File: src/rtl/vga_timing_pkg.sv
// Shared raster constants for the 640x480@60 display path and small helpers
// used by the timing generator.
package vga_timing_pkg;

    localparam int unsigned DEF_H_VIDEO  = 640;
    localparam int unsigned DEF_H_FRONT  = 16;
    localparam int unsigned DEF_H_SYNC   = 96;
    localparam int unsigned DEF_H_BACK   = 48;
    localparam int unsigned DEF_V_VIDEO  = 480;
    localparam int unsigned DEF_V_FRONT  = 10;
    localparam int unsigned DEF_V_SYNC   = 2;
    localparam int unsigned DEF_V_BACK   = 33;
    localparam int unsigned DEF_CLK_DIV  = 2;
    localparam logic        DEF_SYNC_POL = 1'b0;

    localparam int unsigned DEF_H_TOTAL  = DEF_H_VIDEO + DEF_H_FRONT + DEF_H_SYNC + DEF_H_BACK;
    localparam int unsigned DEF_V_TOTAL  = DEF_V_VIDEO + DEF_V_FRONT + DEF_V_SYNC + DEF_V_BACK;
    localparam int unsigned DEF_HS_START = DEF_H_VIDEO + DEF_H_FRONT;
    localparam int unsigned DEF_HS_END   = DEF_HS_START + DEF_H_SYNC - 1;
    localparam int unsigned DEF_VS_START = DEF_V_VIDEO + DEF_V_FRONT;
    localparam int unsigned DEF_VS_END   = DEF_VS_START + DEF_V_SYNC - 1;

    // Inclusive window test on a 10-bit raster coordinate.
    function automatic logic in_span(input logic [9:0] v,
                                     input logic [9:0] lo,
                                     input logic [9:0] hi);
        return (v >= lo) && (v <= hi);
    endfunction

    // Drives a sync line to its active level inside the window, idle level outside.
    function automatic logic sync_level(input logic active, input logic pol);
        return active ? pol : ~pol;
    endfunction

endpackage

File: src/rtl/pixel_tick_div.sv
// Clock-enable divider: asserts advance on every CLK_DIV-th system clock.
// Reusable by any block that steps at the pixel rate.
module pixel_tick_div
    import vga_timing_pkg::*;
#(
    parameter int unsigned CLK_DIV = DEF_CLK_DIV
) (
    input  logic clk,
    input  logic rst,
    output logic advance
);

    localparam int unsigned DW     = (CLK_DIV > 1) ? $clog2(CLK_DIV) : 1;
    localparam logic [DW-1:0] D_LAST = DW'(CLK_DIV - 1);

    if (CLK_DIV < 1) begin : g_div_check
        $error("pixel_tick_div: CLK_DIV must be at least 1");
    end

    logic [DW-1:0] d_q;
    logic [DW-1:0] d_d;

    // Next divider count, wrapping at CLK_DIV-1.
    always_comb begin
        d_d = d_q;
        if (d_q == D_LAST) begin
            d_d = '0;
        end else begin
            d_d = d_q + DW'(1);
        end
    end

    // Divider state register.
    always_ff @(posedge clk or posedge rst) begin
        if (rst) begin
            d_q <= '0;
        end else begin
            d_q <= d_d;
        end
    end

    assign advance = (d_q == D_LAST);

endmodule

File: src/rtl/vga_timing_gen.sv
// VGA raster timing generator: pixel/line counters with sync, video window and
// line/frame markers, all registered from the next counter values.
module vga_timing_gen
    import vga_timing_pkg::*;
#(
    parameter int unsigned H_VIDEO  = DEF_H_VIDEO,
    parameter int unsigned H_FRONT  = DEF_H_FRONT,
    parameter int unsigned H_SYNC   = DEF_H_SYNC,
    parameter int unsigned H_BACK   = DEF_H_BACK,
    parameter int unsigned V_VIDEO  = DEF_V_VIDEO,
    parameter int unsigned V_FRONT  = DEF_V_FRONT,
    parameter int unsigned V_SYNC   = DEF_V_SYNC,
    parameter int unsigned V_BACK   = DEF_V_BACK,
    parameter int unsigned CLK_DIV  = DEF_CLK_DIV,
    parameter logic        SYNC_POL = DEF_SYNC_POL
) (
    input  logic       clk,
    input  logic       rst,
    output logic       pixel_tick,
    output logic [9:0] pixel_x,
    output logic [9:0] pixel_y,
    output logic       video_on,
    output logic       hsync,
    output logic       vsync,
    output logic       line_start,
    output logic       frame_start,
    output logic [7:0] frame_count
);

    localparam int unsigned H_TOTAL = H_VIDEO + H_FRONT + H_SYNC + H_BACK;
    localparam int unsigned V_TOTAL = V_VIDEO + V_FRONT + V_SYNC + V_BACK;

    if ((H_TOTAL > 1024) || (V_TOTAL > 1024)) begin : g_size_check
        $error("vga_timing_gen: H_TOTAL and V_TOTAL must not exceed 1024");
    end

    localparam logic [9:0]  H_LAST   = 10'(H_TOTAL - 1);
    localparam logic [9:0]  V_LAST   = 10'(V_TOTAL - 1);
    localparam logic [10:0] H_VIS    = 11'(H_VIDEO);
    localparam logic [10:0] V_VIS    = 11'(V_VIDEO);
    localparam logic [9:0]  HS_START = 10'(H_VIDEO + H_FRONT);
    localparam logic [9:0]  HS_END   = 10'(H_VIDEO + H_FRONT + H_SYNC - 1);
    localparam logic [9:0]  VS_START = 10'(V_VIDEO + V_FRONT);
    localparam logic [9:0]  VS_END   = 10'(V_VIDEO + V_FRONT + V_SYNC - 1);

    logic advance;

    pixel_tick_div #(
        .CLK_DIV (CLK_DIV)
    ) u_div (
        .clk     (clk),
        .rst     (rst),
        .advance (advance)
    );

    logic [9:0] pixel_x_q,     pixel_x_d;
    logic [9:0] pixel_y_q,     pixel_y_d;
    logic       video_on_q,    video_on_d;
    logic       hsync_q,       hsync_d;
    logic       vsync_q,       vsync_d;
    logic       pixel_tick_q,  pixel_tick_d;
    logic       line_start_q,  line_start_d;
    logic       frame_start_q, frame_start_d;
    logic [7:0] frame_count_q, frame_count_d;

    // Next raster position and everything decoded from it, so outputs never
    // lag the counters they describe.
    always_comb begin
        pixel_x_d = pixel_x_q;
        pixel_y_d = pixel_y_q;
        if (advance) begin
            if (pixel_x_q == H_LAST) begin
                pixel_x_d = 10'd0;
                if (pixel_y_q == V_LAST) begin
                    pixel_y_d = 10'd0;
                end else begin
                    pixel_y_d = pixel_y_q + 10'd1;
                end
            end else begin
                pixel_x_d = pixel_x_q + 10'd1;
            end
        end else begin
            pixel_x_d = pixel_x_q;
        end

        video_on_d    = ({1'b0, pixel_x_d} < H_VIS) && ({1'b0, pixel_y_d} < V_VIS);
        hsync_d       = sync_level(in_span(pixel_x_d, HS_START, HS_END), SYNC_POL);
        vsync_d       = sync_level(in_span(pixel_y_d, VS_START, VS_END), SYNC_POL);
        pixel_tick_d  = advance;
        line_start_d  = advance && (pixel_x_d == 10'd0);
        frame_start_d = line_start_d && (pixel_y_d == 10'd0);

        if (frame_start_d) begin
            frame_count_d = frame_count_q + 8'd1;
        end else begin
            frame_count_d = frame_count_q;
        end
    end

    // Output and counter registers; reset parks the raster on its last pixel
    // so the first advance lands on (0,0).
    always_ff @(posedge clk or posedge rst) begin
        if (rst) begin
            pixel_x_q     <= H_LAST;
            pixel_y_q     <= V_LAST;
            video_on_q    <= 1'b0;
            hsync_q       <= ~SYNC_POL;
            vsync_q       <= ~SYNC_POL;
            pixel_tick_q  <= 1'b0;
            line_start_q  <= 1'b0;
            frame_start_q <= 1'b0;
            frame_count_q <= 8'd0;
        end else begin
            pixel_x_q     <= pixel_x_d;
            pixel_y_q     <= pixel_y_d;
            video_on_q    <= video_on_d;
            hsync_q       <= hsync_d;
            vsync_q       <= vsync_d;
            pixel_tick_q  <= pixel_tick_d;
            line_start_q  <= line_start_d;
            frame_start_q <= frame_start_d;
            frame_count_q <= frame_count_d;
        end
    end

    assign pixel_x     = pixel_x_q;
    assign pixel_y     = pixel_y_q;
    assign video_on    = video_on_q;
    assign hsync       = hsync_q;
    assign vsync       = vsync_q;
    assign pixel_tick  = pixel_tick_q;
    assign line_start  = line_start_q;
    assign frame_start = frame_start_q;
    assign frame_count = frame_count_q;

endmodule
File: config.mk
export PLATFORM = ihp-sg13g2
export DESIGN_NAME = vga_timing_gen
export DESIGN_NICKNAME = d
export VERILOG_FILES = /design/src/rtl/vga_timing_pkg.sv /design/src/rtl/pixel_tick_div.sv /design/src/rtl/vga_timing_gen.sv
export SDC_FILE = /design/constraint.sdc
export NUM_CORES = 1
export LEC_CHECK = 0
export BUFFER_PORTS_ARGS = -buffer_cell sg13g2_buf_2
export CAP_MARGIN = 20
export CELL_PAD_IN_SITES_DETAIL_PLACEMENT = 1
export CELL_PAD_IN_SITES_GLOBAL_PLACEMENT = 1
export CORE_MARGIN = 25
export CORE_UTILIZATION = 36
export CTS_CLUSTER_DIAMETER = 150
export DETAILED_ROUTE_END_ITERATION = 16
export GPL_TIMING_DRIVEN = 0
export PLACE_DENSITY_LB_ADDON = 0.3
export SLEW_MARGIN = 30
export SYNTH_ARGS = -nofsm -noshare
export SYNTH_HDL_FRONTEND = slang
export SYNTH_HIERARCHICAL = 1
export SYNTH_SLANG_ARGS = --single-unit
File: constraint.sdc
create_clock -name clk -period 1.67 [get_ports clk]
set_clock_uncertainty 0.15 [all_clocks]
set_input_delay 0.501 -clock clk [delete_from_list [all_inputs] [get_ports clk]]
set_output_delay 0.501 -clock clk [all_outputs]
set_load 0.1 [all_outputs]
==> results of run 1 <==
==> registers in the layout, summed over array words and instances, names as in the netlist <==
signal and cells:
pixel_y 10, hsync 1, video_on 1, pixel_x 10
frame_start 1, frame_count 8, pixel_tick 1, line_start 1
vsync 1, u_div/advance 1
==> per-layer routing <==
layer   vias to the layer above  track usage [%]  share of wire, %
Metal1                      764                -                 -
Metal3                       18             6.85                41
Metal5                        -                0                 0
Metal2                      659             12.6                57
Metal4                        0                0               1.5
==> power by group <==
part	internal, uW	switching, uW	total, uW
combinational	2.95	12.3	15.3
sequential	1110	0	1110
clock	220	207	427
==> repair_timing <==
action / CTS / global route
gates resized for setup: 10 / 7
pin swaps: 13 / 14
endpoints found under the setup margin: 11 / 11
endpoints found under the hold margin: 0 / 0
setup buffers: 15 / 12
==> how the worst min path moves through the flow <==
stage / startpoint / endpoint / slack, ns
6_report: frame_count[7] / frame_count[7] / 0.13
5_1_grt: frame_count[7] / frame_count[7] / 0.15
4_1_cts: u_div/advance / pixel_tick / 0.09
3_5_place_dp: u_div/advance / pixel_tick / 0.09
3_3_place_gp: u_div/advance / pixel_tick / 0.09
2_1_floorplan: u_div/advance / pixel_tick / 0.08
==> synthesized netlist by cell type (all sizes together) <==
master	number
dfrbpq	35
and3	5
nand2	10
xnor2	16
buf	2
a21oi	5
inv	22
o21ai	10
nor3	8
or3	1
a221oi	1
and2	3
or2	4
nand3	13
a21o	1
nand3b	1
nand4	8
nor2	9
nor4	4
nor2b	1
or4	2
a22oi	4
xor2	3
nand2b	1
==> stage by stage <==
stage,util [%],setup WS (ns),instances,hold slack [ns]
global placement,42.6,-0.285,204,0.0890
floorplan,-,-0.113,169,0.0801
detailed placement,43.5,-0.449,214,0.0894
finish,48.4,0.0122,251,0.132
global route,48.4,-0.107,251,0.150
CTS,47.6,-0.0330,244,0.0883
==> logic make-up (layout without fill, tap and decap cells) <==
group | Yosys count | in the layout | synth area share, %
AND/OR/NAND/NOR | 70 | 70 | 23.0
buffers and inverters | 24 | 106 | 4.77
XOR/XNOR | 19 | 19 | 9.06
flip-flops | 35 | 35 | 56.4
AO/OA/AOI/OAI | 21 | 21 | 6.79
==> final cells by class <==
class	count	share of cell area (%)
multi-input cells	110	31.3
clock buffers	11	3.78
plain buffers	1	0.378
flip-flops and latches	35	45.2
clock inverters	5	0.709
repair buffers	67	15.3
inverters	22	3.31
==> metrics.txt, run 1 <==
Required @ worst endpoint=1.63 ns; # setup viols final=0; minimum clock period=1.66 ns; Setup crit start=u_div/advance; sequential cell area=0.00174 sq mm; Final TNS setup=0 ns; total number of H-tree levels=3; Placer Congestion=0.492; startpoint types=flip-flop; LEAKAGE=0.252 uW; syn nets=171; Max Root-Sink Buffers=2; largest net degree at the start of global routing=9; vias in the first global route=1533; via/cell ratio=5.74; Well Taps=0; worst reg2reg path depth=10; Iter 0 DRT Violations=67; final-layout fill cell count=555; status=finished, final reports clean; Metal4 wire len=95 um; ANT cells=0; Max Slew Vio Count=0; Synth Instances=169; CP Cell Sequence=nor2b_2 > nand3_1 > buf_4 > buf_8 > nor2_2 > a22oi_1 > nor4_2 > buf_2 > nand4_1 > xnor2_1; Syn. warnings=4; GRT overflow=0; Seq/Total Area, Yosys=56.4%; hold-fix buffers at CTS=0; DR pass1 iterations=4; Critical Path End=frame_count[6]; Max Fclk=0.603 GHz; wire length on Metal3=2690 um; antenna-violating nets left=0; row cnt=23; flops & latches, synth=35; slowest CP cell=dfrbpq_2; RSZ-0062 raised after global routing=true; pwr/cell area=403 mW/mm^2; DRT Wirelength=6480 um; full die area=0.0201 sq mm; worst slew pin tran=0.253 ns; delay-heaviest family, CP=simple AND/OR/NAND/NOR gates; Multi-input gate area=0.00120 sq mm; max-fanout violation count=0; Slew headroom=89.9%; initial antenna violation count=0; WL Metal2=3700 um; placed cell areas=0.00345 sq mm; share of layout cells above drive strength 1=31.1%; initial core utilization=38.4%; critical path class=flip-flop to flip-flop; WP depth=10; Die X=142 um; distinct cell type count after synthesis=29; via count=1441; most common cell after layout, fill and taps aside=buf_2; IO Count=36; syn avg cell area=18.0 sq um; worst hold path type=flip-flop to flip-flop; critical path arrival=1.61 ns; dominant cells by area after synthesis=dfrbpq_1 (56%), xnor2_1 (7.6%), nand3_1 (3.9%); Nets=248; Worst Setup End Kind=flip-flop; Mapped Area=0.00304 sq mm; CTS Buf Count=9; max-cap viol count=0; RR Endpoint=frame_count[6]; gr usage total=4.69%; IO buf count=35; Die Ht=142 um; design area=0.00384 sq mm; clk sink count=35; worst-path fanout max=8; first-pass GRT wire length=10200 um; Area Overhead vs Synth=26.1%; Tot Pwr=1550 uW; CP max stage delay=0.19 ns; CTS tree=built; r2r startpoint=u_div/advance; Final Hold Viols=0; cell taking the most area after synthesis=dfrbpq_1; Clock Latency Late Sink=0.23 ns; hold path cells=1; R2R Setup Slk=0.01 ns; maximum vdd drop=0.00347 V; CTS clk-pin slew, worst paths=0.04 ns; routed len/inst=25.8 um; top-area cell type share of the netlist area=56.4%; DP HPWL=4910 um; core region area=0.00793 sq mm; # DRC=0; most frequent cells in the layout=buf_2 (38), buf_1 (28), inv_1 (23), dfrbpq_1 (23), xnor2_1 (16); Worst Path Buf+Inv=3; Final period util=99.3%; clk root buf=buf_4
Power figures use the tool's default switching activity.
==> run 2: changes to the inputs <==
--- a/config.mk
+++ b/config.mk
@@ -18,5 +18,4 @@
 export SLEW_MARGIN = 30
 export SYNTH_ARGS = -nofsm -noshare
 export SYNTH_HDL_FRONTEND = slang
-export SYNTH_HIERARCHICAL = 1
 export SYNTH_SLANG_ARGS = --single-unit
==> metrics.txt, run 2 <==
Mapped Area=0.00323 sq mm (+6.1%); most common cell after layout, fill and taps aside=buf_2; Slew headroom=90.2% (+0.32 points); Final Hold Viols=0 (unchanged); antenna-violating nets left=0 (unchanged); dominant cells by area after synthesis=dfrbpq_1 (53%), xnor2_1 (7.2%), and2_1 (3.4%); Max Root-Sink Buffers=2 (unchanged); worst-path fanout max=8 (unchanged); DR pass1 iterations=4 (unchanged); GRT overflow=0 (unchanged); critical path class=flip-flop to flip-flop; RSZ-0062 raised after global routing=true; share of layout cells above drive strength 1=33.7% (+2.6 points); startpoint types=flip-flop; Syn. warnings=1 (-3); cell with the most instances after synthesis=dfrbpq_1; # setup viols final=3 (+3); pwr/cell area=373 mW/mm^2 (-7.6%); row cnt=24 (+4.3%); flops & latches, synth=35 (unchanged); Nets=270 (+8.9%); Die Ht=145 um (+1.9%); Synth Instances=178 (+5.3%); placed instance count=222 (+3.7%); Die X=145 um (+1.9%); syn nets=180 (+5.3%); maximum vdd drop=0.00250 V (-28%); total number of H-tree levels=3 (unchanged); LEAKAGE=0.270 uW (+7.1%); via count=1555 (+7.9%); full die area=0.0209 sq mm (+3.9%); max-cap viol count=0 (unchanged); first-pass GRT wire length=11100 um (+8.6%); vias in the first global route=1642 (+7.1%); syn avg cell area=18.1 sq um (+0.72%); via/cell ratio=5.70 (-0.78%); final-layout fill cell count=588 (+5.9%); max-fanout violation count=0 (unchanged); distinct cell type count after synthesis=32 (+10%); # DRC=0 (unchanged); Placer Congestion=0.514 (+4.5%); gr usage total=4.73% (+0.039 points); most frequent cells in the layout=buf_2 (42), buf_1 (35), dfrbpq_1 (21), inv_1 (20), xnor2_1 (16); Final Non-Filler Cells=273 (+8.8%); Worst Setup End Kind=flip-flop; Required @ worst endpoint=1.63 ns (about the same); worst hold path type=flip-flop to flip-flop; initial core utilization=37.8% (-0.56 points); CTS tree=built; routed len/inst=25.4 um (-1.5%); status=finished with violations; top post-synthesis cells by count=dfrbpq_1 (35), xnor2_1 (16), inv_1 (15); design area=0.00419 sq mm (+9.2%); critical path arrival=1.65 ns (+0.04 ns); cell taking the most area after synthesis=dfrbpq_1; CTS Buf Count=9 (unchanged); failing checks=setup timing; Max Slew Vio Count=0 (unchanged); Max Fclk=0.593 GHz (-1.7%); DP HPWL=4970 um (+1.2%); initial antenna violation count=0 (unchanged); Seq/Total Area, Yosys=53.1% (-3.2 points); top-area cell type share of the netlist area=53.1% (-3.2 points); core region area=0.00853 sq mm (+7.6%); ANT cells=0 (unchanged); final setup margin=-0.0168 ns (-0.0290 ns); sequential cell area=0.00174 sq mm (+0.21%); Iter 0 DRT Violations=67 (unchanged); Final period util=101% (+1.7 points); worst slew pin tran=0.245 ns (-0.00812 ns); IO buf count=35 (unchanged); Well Taps=0 (unchanged); largest net degree at the start of global routing=9 (unchanged); placed cell areas=0.00364 sq mm (+5.4%); hold-fix buffers at CTS=0 (unchanged); IO Count=36 (unchanged); worst hold margin=0.0782 ns (-0.0541 ns); clk sink count=35 (unchanged); CTS clk-pin slew, worst paths=0.04 ns (about the same); minimum clock period=1.69 ns (+0.0290 ns); DRT Wirelength=6940 um (+7.1%); Clock Latency Late Sink=0.24 ns (about the same); clk root buf=buf_4; Area Overhead vs Synth=29.8%; Final TNS setup=-0.0228 ns (-0.0228 ns); Synth Flop Type=dfrbpq_1; Multi-input gate area=0.00140 sq mm (+16%)
[run 2: cell count changes after synthesis, moves of 3 or more]
cell / delta
and4_1: +4
a21oi_1: +5
o21ai_1: -4
inv_1: -5
nand3_1: -4
and2_1: +9
or2_1: -3
nor2_1: +3
[run 2: what timing repair did]
action | CTS | global route
endpoints found under the setup margin | 10 | 13
gates resized for setup | 10 | 10
setup buffers | 20 | 17
pin swaps | 16 | 18
gates cloned | 0 | 0
[run 2: cell families after synthesis]
logic type	count (synthesis)	synth area share, %
compound gates	20	6.01
simple gates	82	26.7
buf+inv	19	4.10
flops	35	53.1
mux	1	0.618
xor+xnor	21	9.44
[run 2: critical path, cell delays in order (launching register included)]
cell and delay, ns:
dfrbpq_2 0.20, nor3_2 0.13, buf_2 0.11, and4_2 0.21, and2_2 0.12, nand3_1 0.08
a22oi_1 0.12, buf_4 0.13, buf_8 0.08, nand4_1 0.13, xnor2_1 0.12
[run 2: final timing paths]
| kind | startpoint | to | slack, ns | depth (start not counted) |
|---|---|---|---|---|
| max reg2reg | pixel_x[1] | frame_count[6] | -0.02 | 10 |
| min reg2reg | u_div.advance | pixel_tick | 0.08 | 0 |
| max | pixel_x[1] | frame_count[6] | -0.02 | 10 |
| max in group asynchronous | rst | frame_count[7] | 0.32 | 5 |
| min in group asynchronous | rst | video_on | 0.47 | 3 |
| min | u_div.advance | pixel_tick | 0.08 | 0 |
[run 2: power by group]
group	internal, uW	switching [uW]
sequential	1110	0
combinational	2.79	12.1
clock	220	219
total	1330	232
[run 2: layout make-up]
cell class / instances / area share [%]
plain buffers: 3 / 1.26
multi-input cells: 124 / 33.4
repair buffers: 79 / 17.6
inverters: 16 / 2.12
flip-flops and latches: 35 / 41.5
clock buffers: 11 / 3.46
clock inverters: 5 / 0.650
[run 2: metal layers]
metal   vias up  wire length [um]  part of all wire (%)  GRT usage (%)
Metal1      829                 -                     -              -
Metal2      704              3940                    57           12.1
Metal3       22              2930                    42           7.35
Metal4        0                71                   1.0              0
Metal5        -                 0                     0              0
[run 2: per-stage QoR]
stage	total power (uW)	util (%)	worst slack, ns
6_report	1560	49.1	-0.0168
5_1_grt	1620	49.1	-0.110
4_1_cts	1570	47.3	-0.0116
3_5_place_dp	1130	42.6	-0.330
3_3_place_gp	1130	41.9	-0.109
2_1_floorplan	1130	-	-0.00479
==> run 3: changes to the inputs <==
--- a/config.mk
+++ b/config.mk
@@ -15,6 +15,8 @@
 export DETAILED_ROUTE_END_ITERATION = 16
 export GPL_TIMING_DRIVEN = 0
 export PLACE_DENSITY_LB_ADDON = 0.3
+export RECOVER_POWER = 50
+export SKIP_CTS_REPAIR_TIMING = 1
 export SLEW_MARGIN = 30
 export SYNTH_ARGS = -nofsm -noshare
 export SYNTH_HDL_FRONTEND = slang
==> metrics.txt, run 3 (synthesis results as in run 2) <==
status=finished with violations; failing checks=setup timing; Clock Latency Late Sink=0.23 ns (about the same); crit-path most repeated cell=nand3_1; share of layout cells above drive strength 1=29.1% (-4.6 points); Tot Pwr=1560 uW (about the same); Worst Setup End Kind=flip-flop; most common cell after layout, fill and taps aside=buf_1; Final Non-Filler Cells=289 (+5.9%); IO Count=36 (unchanged); worst hold path type=flip-flop to flip-flop; DP Worst Slack=-0.330 ns (unchanged); clk sink count=35 (unchanged); CTS clk-pin slew, worst paths=0.04 ns (about the same); via/cell ratio=5.78 (+1.4%); Max Slew Vio Count=0 (unchanged); antenna-violating nets left=0 (unchanged); initial antenna violation count=0 (unchanged); # DRC=0 (unchanged); critical path arrival=1.74 ns (+0.09 ns); Iter 0 DRT Violations=104 (+55%); most frequent cells in the layout=buf_1 (57), buf_2 (37), dfrbpq_1 (23), inv_1 (20), xnor2_1 (16); Final Hold Viols=0 (unchanged); minimum clock period=1.79 ns (+0.105 ns); Well Taps=0 (unchanged); Worst Min Path Start=u_div.advance; worst reg2reg path depth=10 (unchanged); RSZ-0062 raised after global routing=true; max-cap viol count=0 (unchanged); Die X=145 um (unchanged); r2r startpoint=pixel_y[7]; Hold Path Sink=pixel_tick; clock power share=28.2% (about the same); largest net degree at the start of global routing=9 (unchanged); max-fanout violation count=0 (unchanged); row cnt=24 (unchanged); DR pass1 iterations=4 (unchanged); final setup margin=-0.122 ns (-0.105 ns); first-pass GRT wire length=10400 um (-5.7%); DP HPWL=4970 um (unchanged); via count=1669 (+7.3%); Combinational Power Share=0.9% (about the same); Metal4 wire len=329 um (+360%); DRT Wirelength=7540 um (+8.6%); Die Ht=145 um (unchanged); Nets=286 (+5.9%); Max Fclk=0.558 GHz (-5.9%); critical path class=flip-flop to flip-flop; pwr/cell area=363 mW/mm^2 (-2.6%); internal power component=1330 uW (about the same); clk root buf=buf_4; Worst Path Buf+Inv=3 (unchanged); initial core utilization=37.8% (unchanged); routed len/inst=26.1 um (+2.5%); gr usage total=4.47% (-0.26 points); sw frac=14.8% (about the same); CP max stage delay=0.21 ns (about the same); # setup viols final=10 (+7); WL Metal2=4120 um (+4.4%); hold path cells=0 (unchanged); CP Cell Sequence=nor4_2 > nand3_1 > buf_1 > nand2_2 > nand3_1 > a22oi_1 > buf_4 > buf_16 > nand4_1 > xnor2_1; R2R Setup Slk=-0.12 ns (-0.10 ns); LEAKAGE=0.261 uW (-3.4%); ANT cells=0 (unchanged); Slew headroom=90.5% (+0.26 points); RR Endpoint=frame_count[6]; full die area=0.0209 sq mm (unchanged); vias in the first global route=1568 (-4.5%); IO buf count=35 (unchanged); worst slew pin tran=0.239 ns (-0.00647 ns); GRT overflow=0 (unchanged); wire length on Metal3=3090 um (+5.5%); startpoint types=flip-flop; CTS tree=built; delay-heaviest family, CP=simple AND/OR/NAND/NOR gates; Required @ worst endpoint=1.62 ns (about the same); placed instance count=222 (unchanged); Placer Congestion=0.514 (unchanged); switching power of the nets=231 uW (about the same); Final period util=107% (+6.3 points); Max Root-Sink Buffers=2 (unchanged); core region area=0.00853 sq mm (unchanged); total number of H-tree levels=3 (unchanged); maximum vdd drop=0.00255 V (+2.1%); slowest CP cell=dfrbpq_2; Area Overhead vs Synth=33.3%; worst-path fanout max=8 (unchanged); worst hold margin=0.0776 ns (-0.000578 ns); CTS Buf Count=9 (unchanged); portion of total power attributed to sequential cells=70.9% (about the same)
run 3: changes by cell type in the layout (fill, tap and decap cells not counted):
cell,before,now
and3_1,5,6
and3_2,1,0
buf_1,35,57
buf_16,1,2
buf_2,42,37
buf_8,4,2
dfrbpq_1,21,23
dfrbpq_2,14,12
nand2_1,10,9
nand2_2,1,2
run 3: worst register-to-register path, delay by kind of cell (launching register included):
| kind | cells | stage delay, ns |
|---|---|---|
| AND/OR/NAND/NOR | 5 | 0.71 |
| buffers and inverters | 3 | 0.34 |
| flip-flops | 1 | 0.21 |
| AO/OA/AOI/OAI | 1 | 0.14 |
| XOR/XNOR | 1 | 0.12 |
run 3: final cells by class:
type | count | area (sq um)
flip-flops and latches | 35 | 1740
inverters | 16 | 88.9
clock buffers | 11 | 145
multi-input cells | 124 | 1400
fillers | 590 | 4230
clock inverters | 5 | 27.2
plain buffers | 3 | 52.6
repair buffers | 95 | 849
run 3: how the worst max path moves through the flow:
stage	from	end	slack [ns]	depth (start not counted)
after floorplan	pixel_y[6]	frame_count[1]	-0.005	7
after global placement	rst	pixel_y[7]	-0.11	2
after detailed placement	u_div.advance	frame_count[1]	-0.33	11
after CTS	u_div.advance	frame_count[1]	-0.36	11
after global routing	pixel_y[7]	frame_count[6]	-0.23	10
final	pixel_y[7]	frame_count[6]	-0.12	10
run 3: power by group through the flow:
stage          combinational, uW  sequential [uW]  clock, uW
6_report                    14.7             1110        440
5_1_grt                     16.8             1100        500
4_1_cts                     15.5             1100        446
3_5_place_dp                15.5             1120          0
3_3_place_gp                11.5             1120          0
2_1_floorplan               7.83             1120          0
run 3: per-stage QoR:
stage / instance area, sq um / TNS [ns] / util, %
finish: 4300 / -0.813 / 50.4
global route: 4300 / -1.87 / 50.4
CTS: 3810 / -3.09 / 44.6
detailed placement: 3640 / -2.81 / 42.6
floorplan: 3260 / -0.00479 / -
global placement: 3570 / -4.07 / 41.9
run 3: layer usage:
metal | vias up | share of wire, % | track usage, %
Metal1 | 862 | - | -
Metal2 | 773 | 55 | 11.5
Metal3 | 34 | 41 | 6.89
Metal4 | 0 | 4.4 | 0
Metal5 | - | 0 | 0
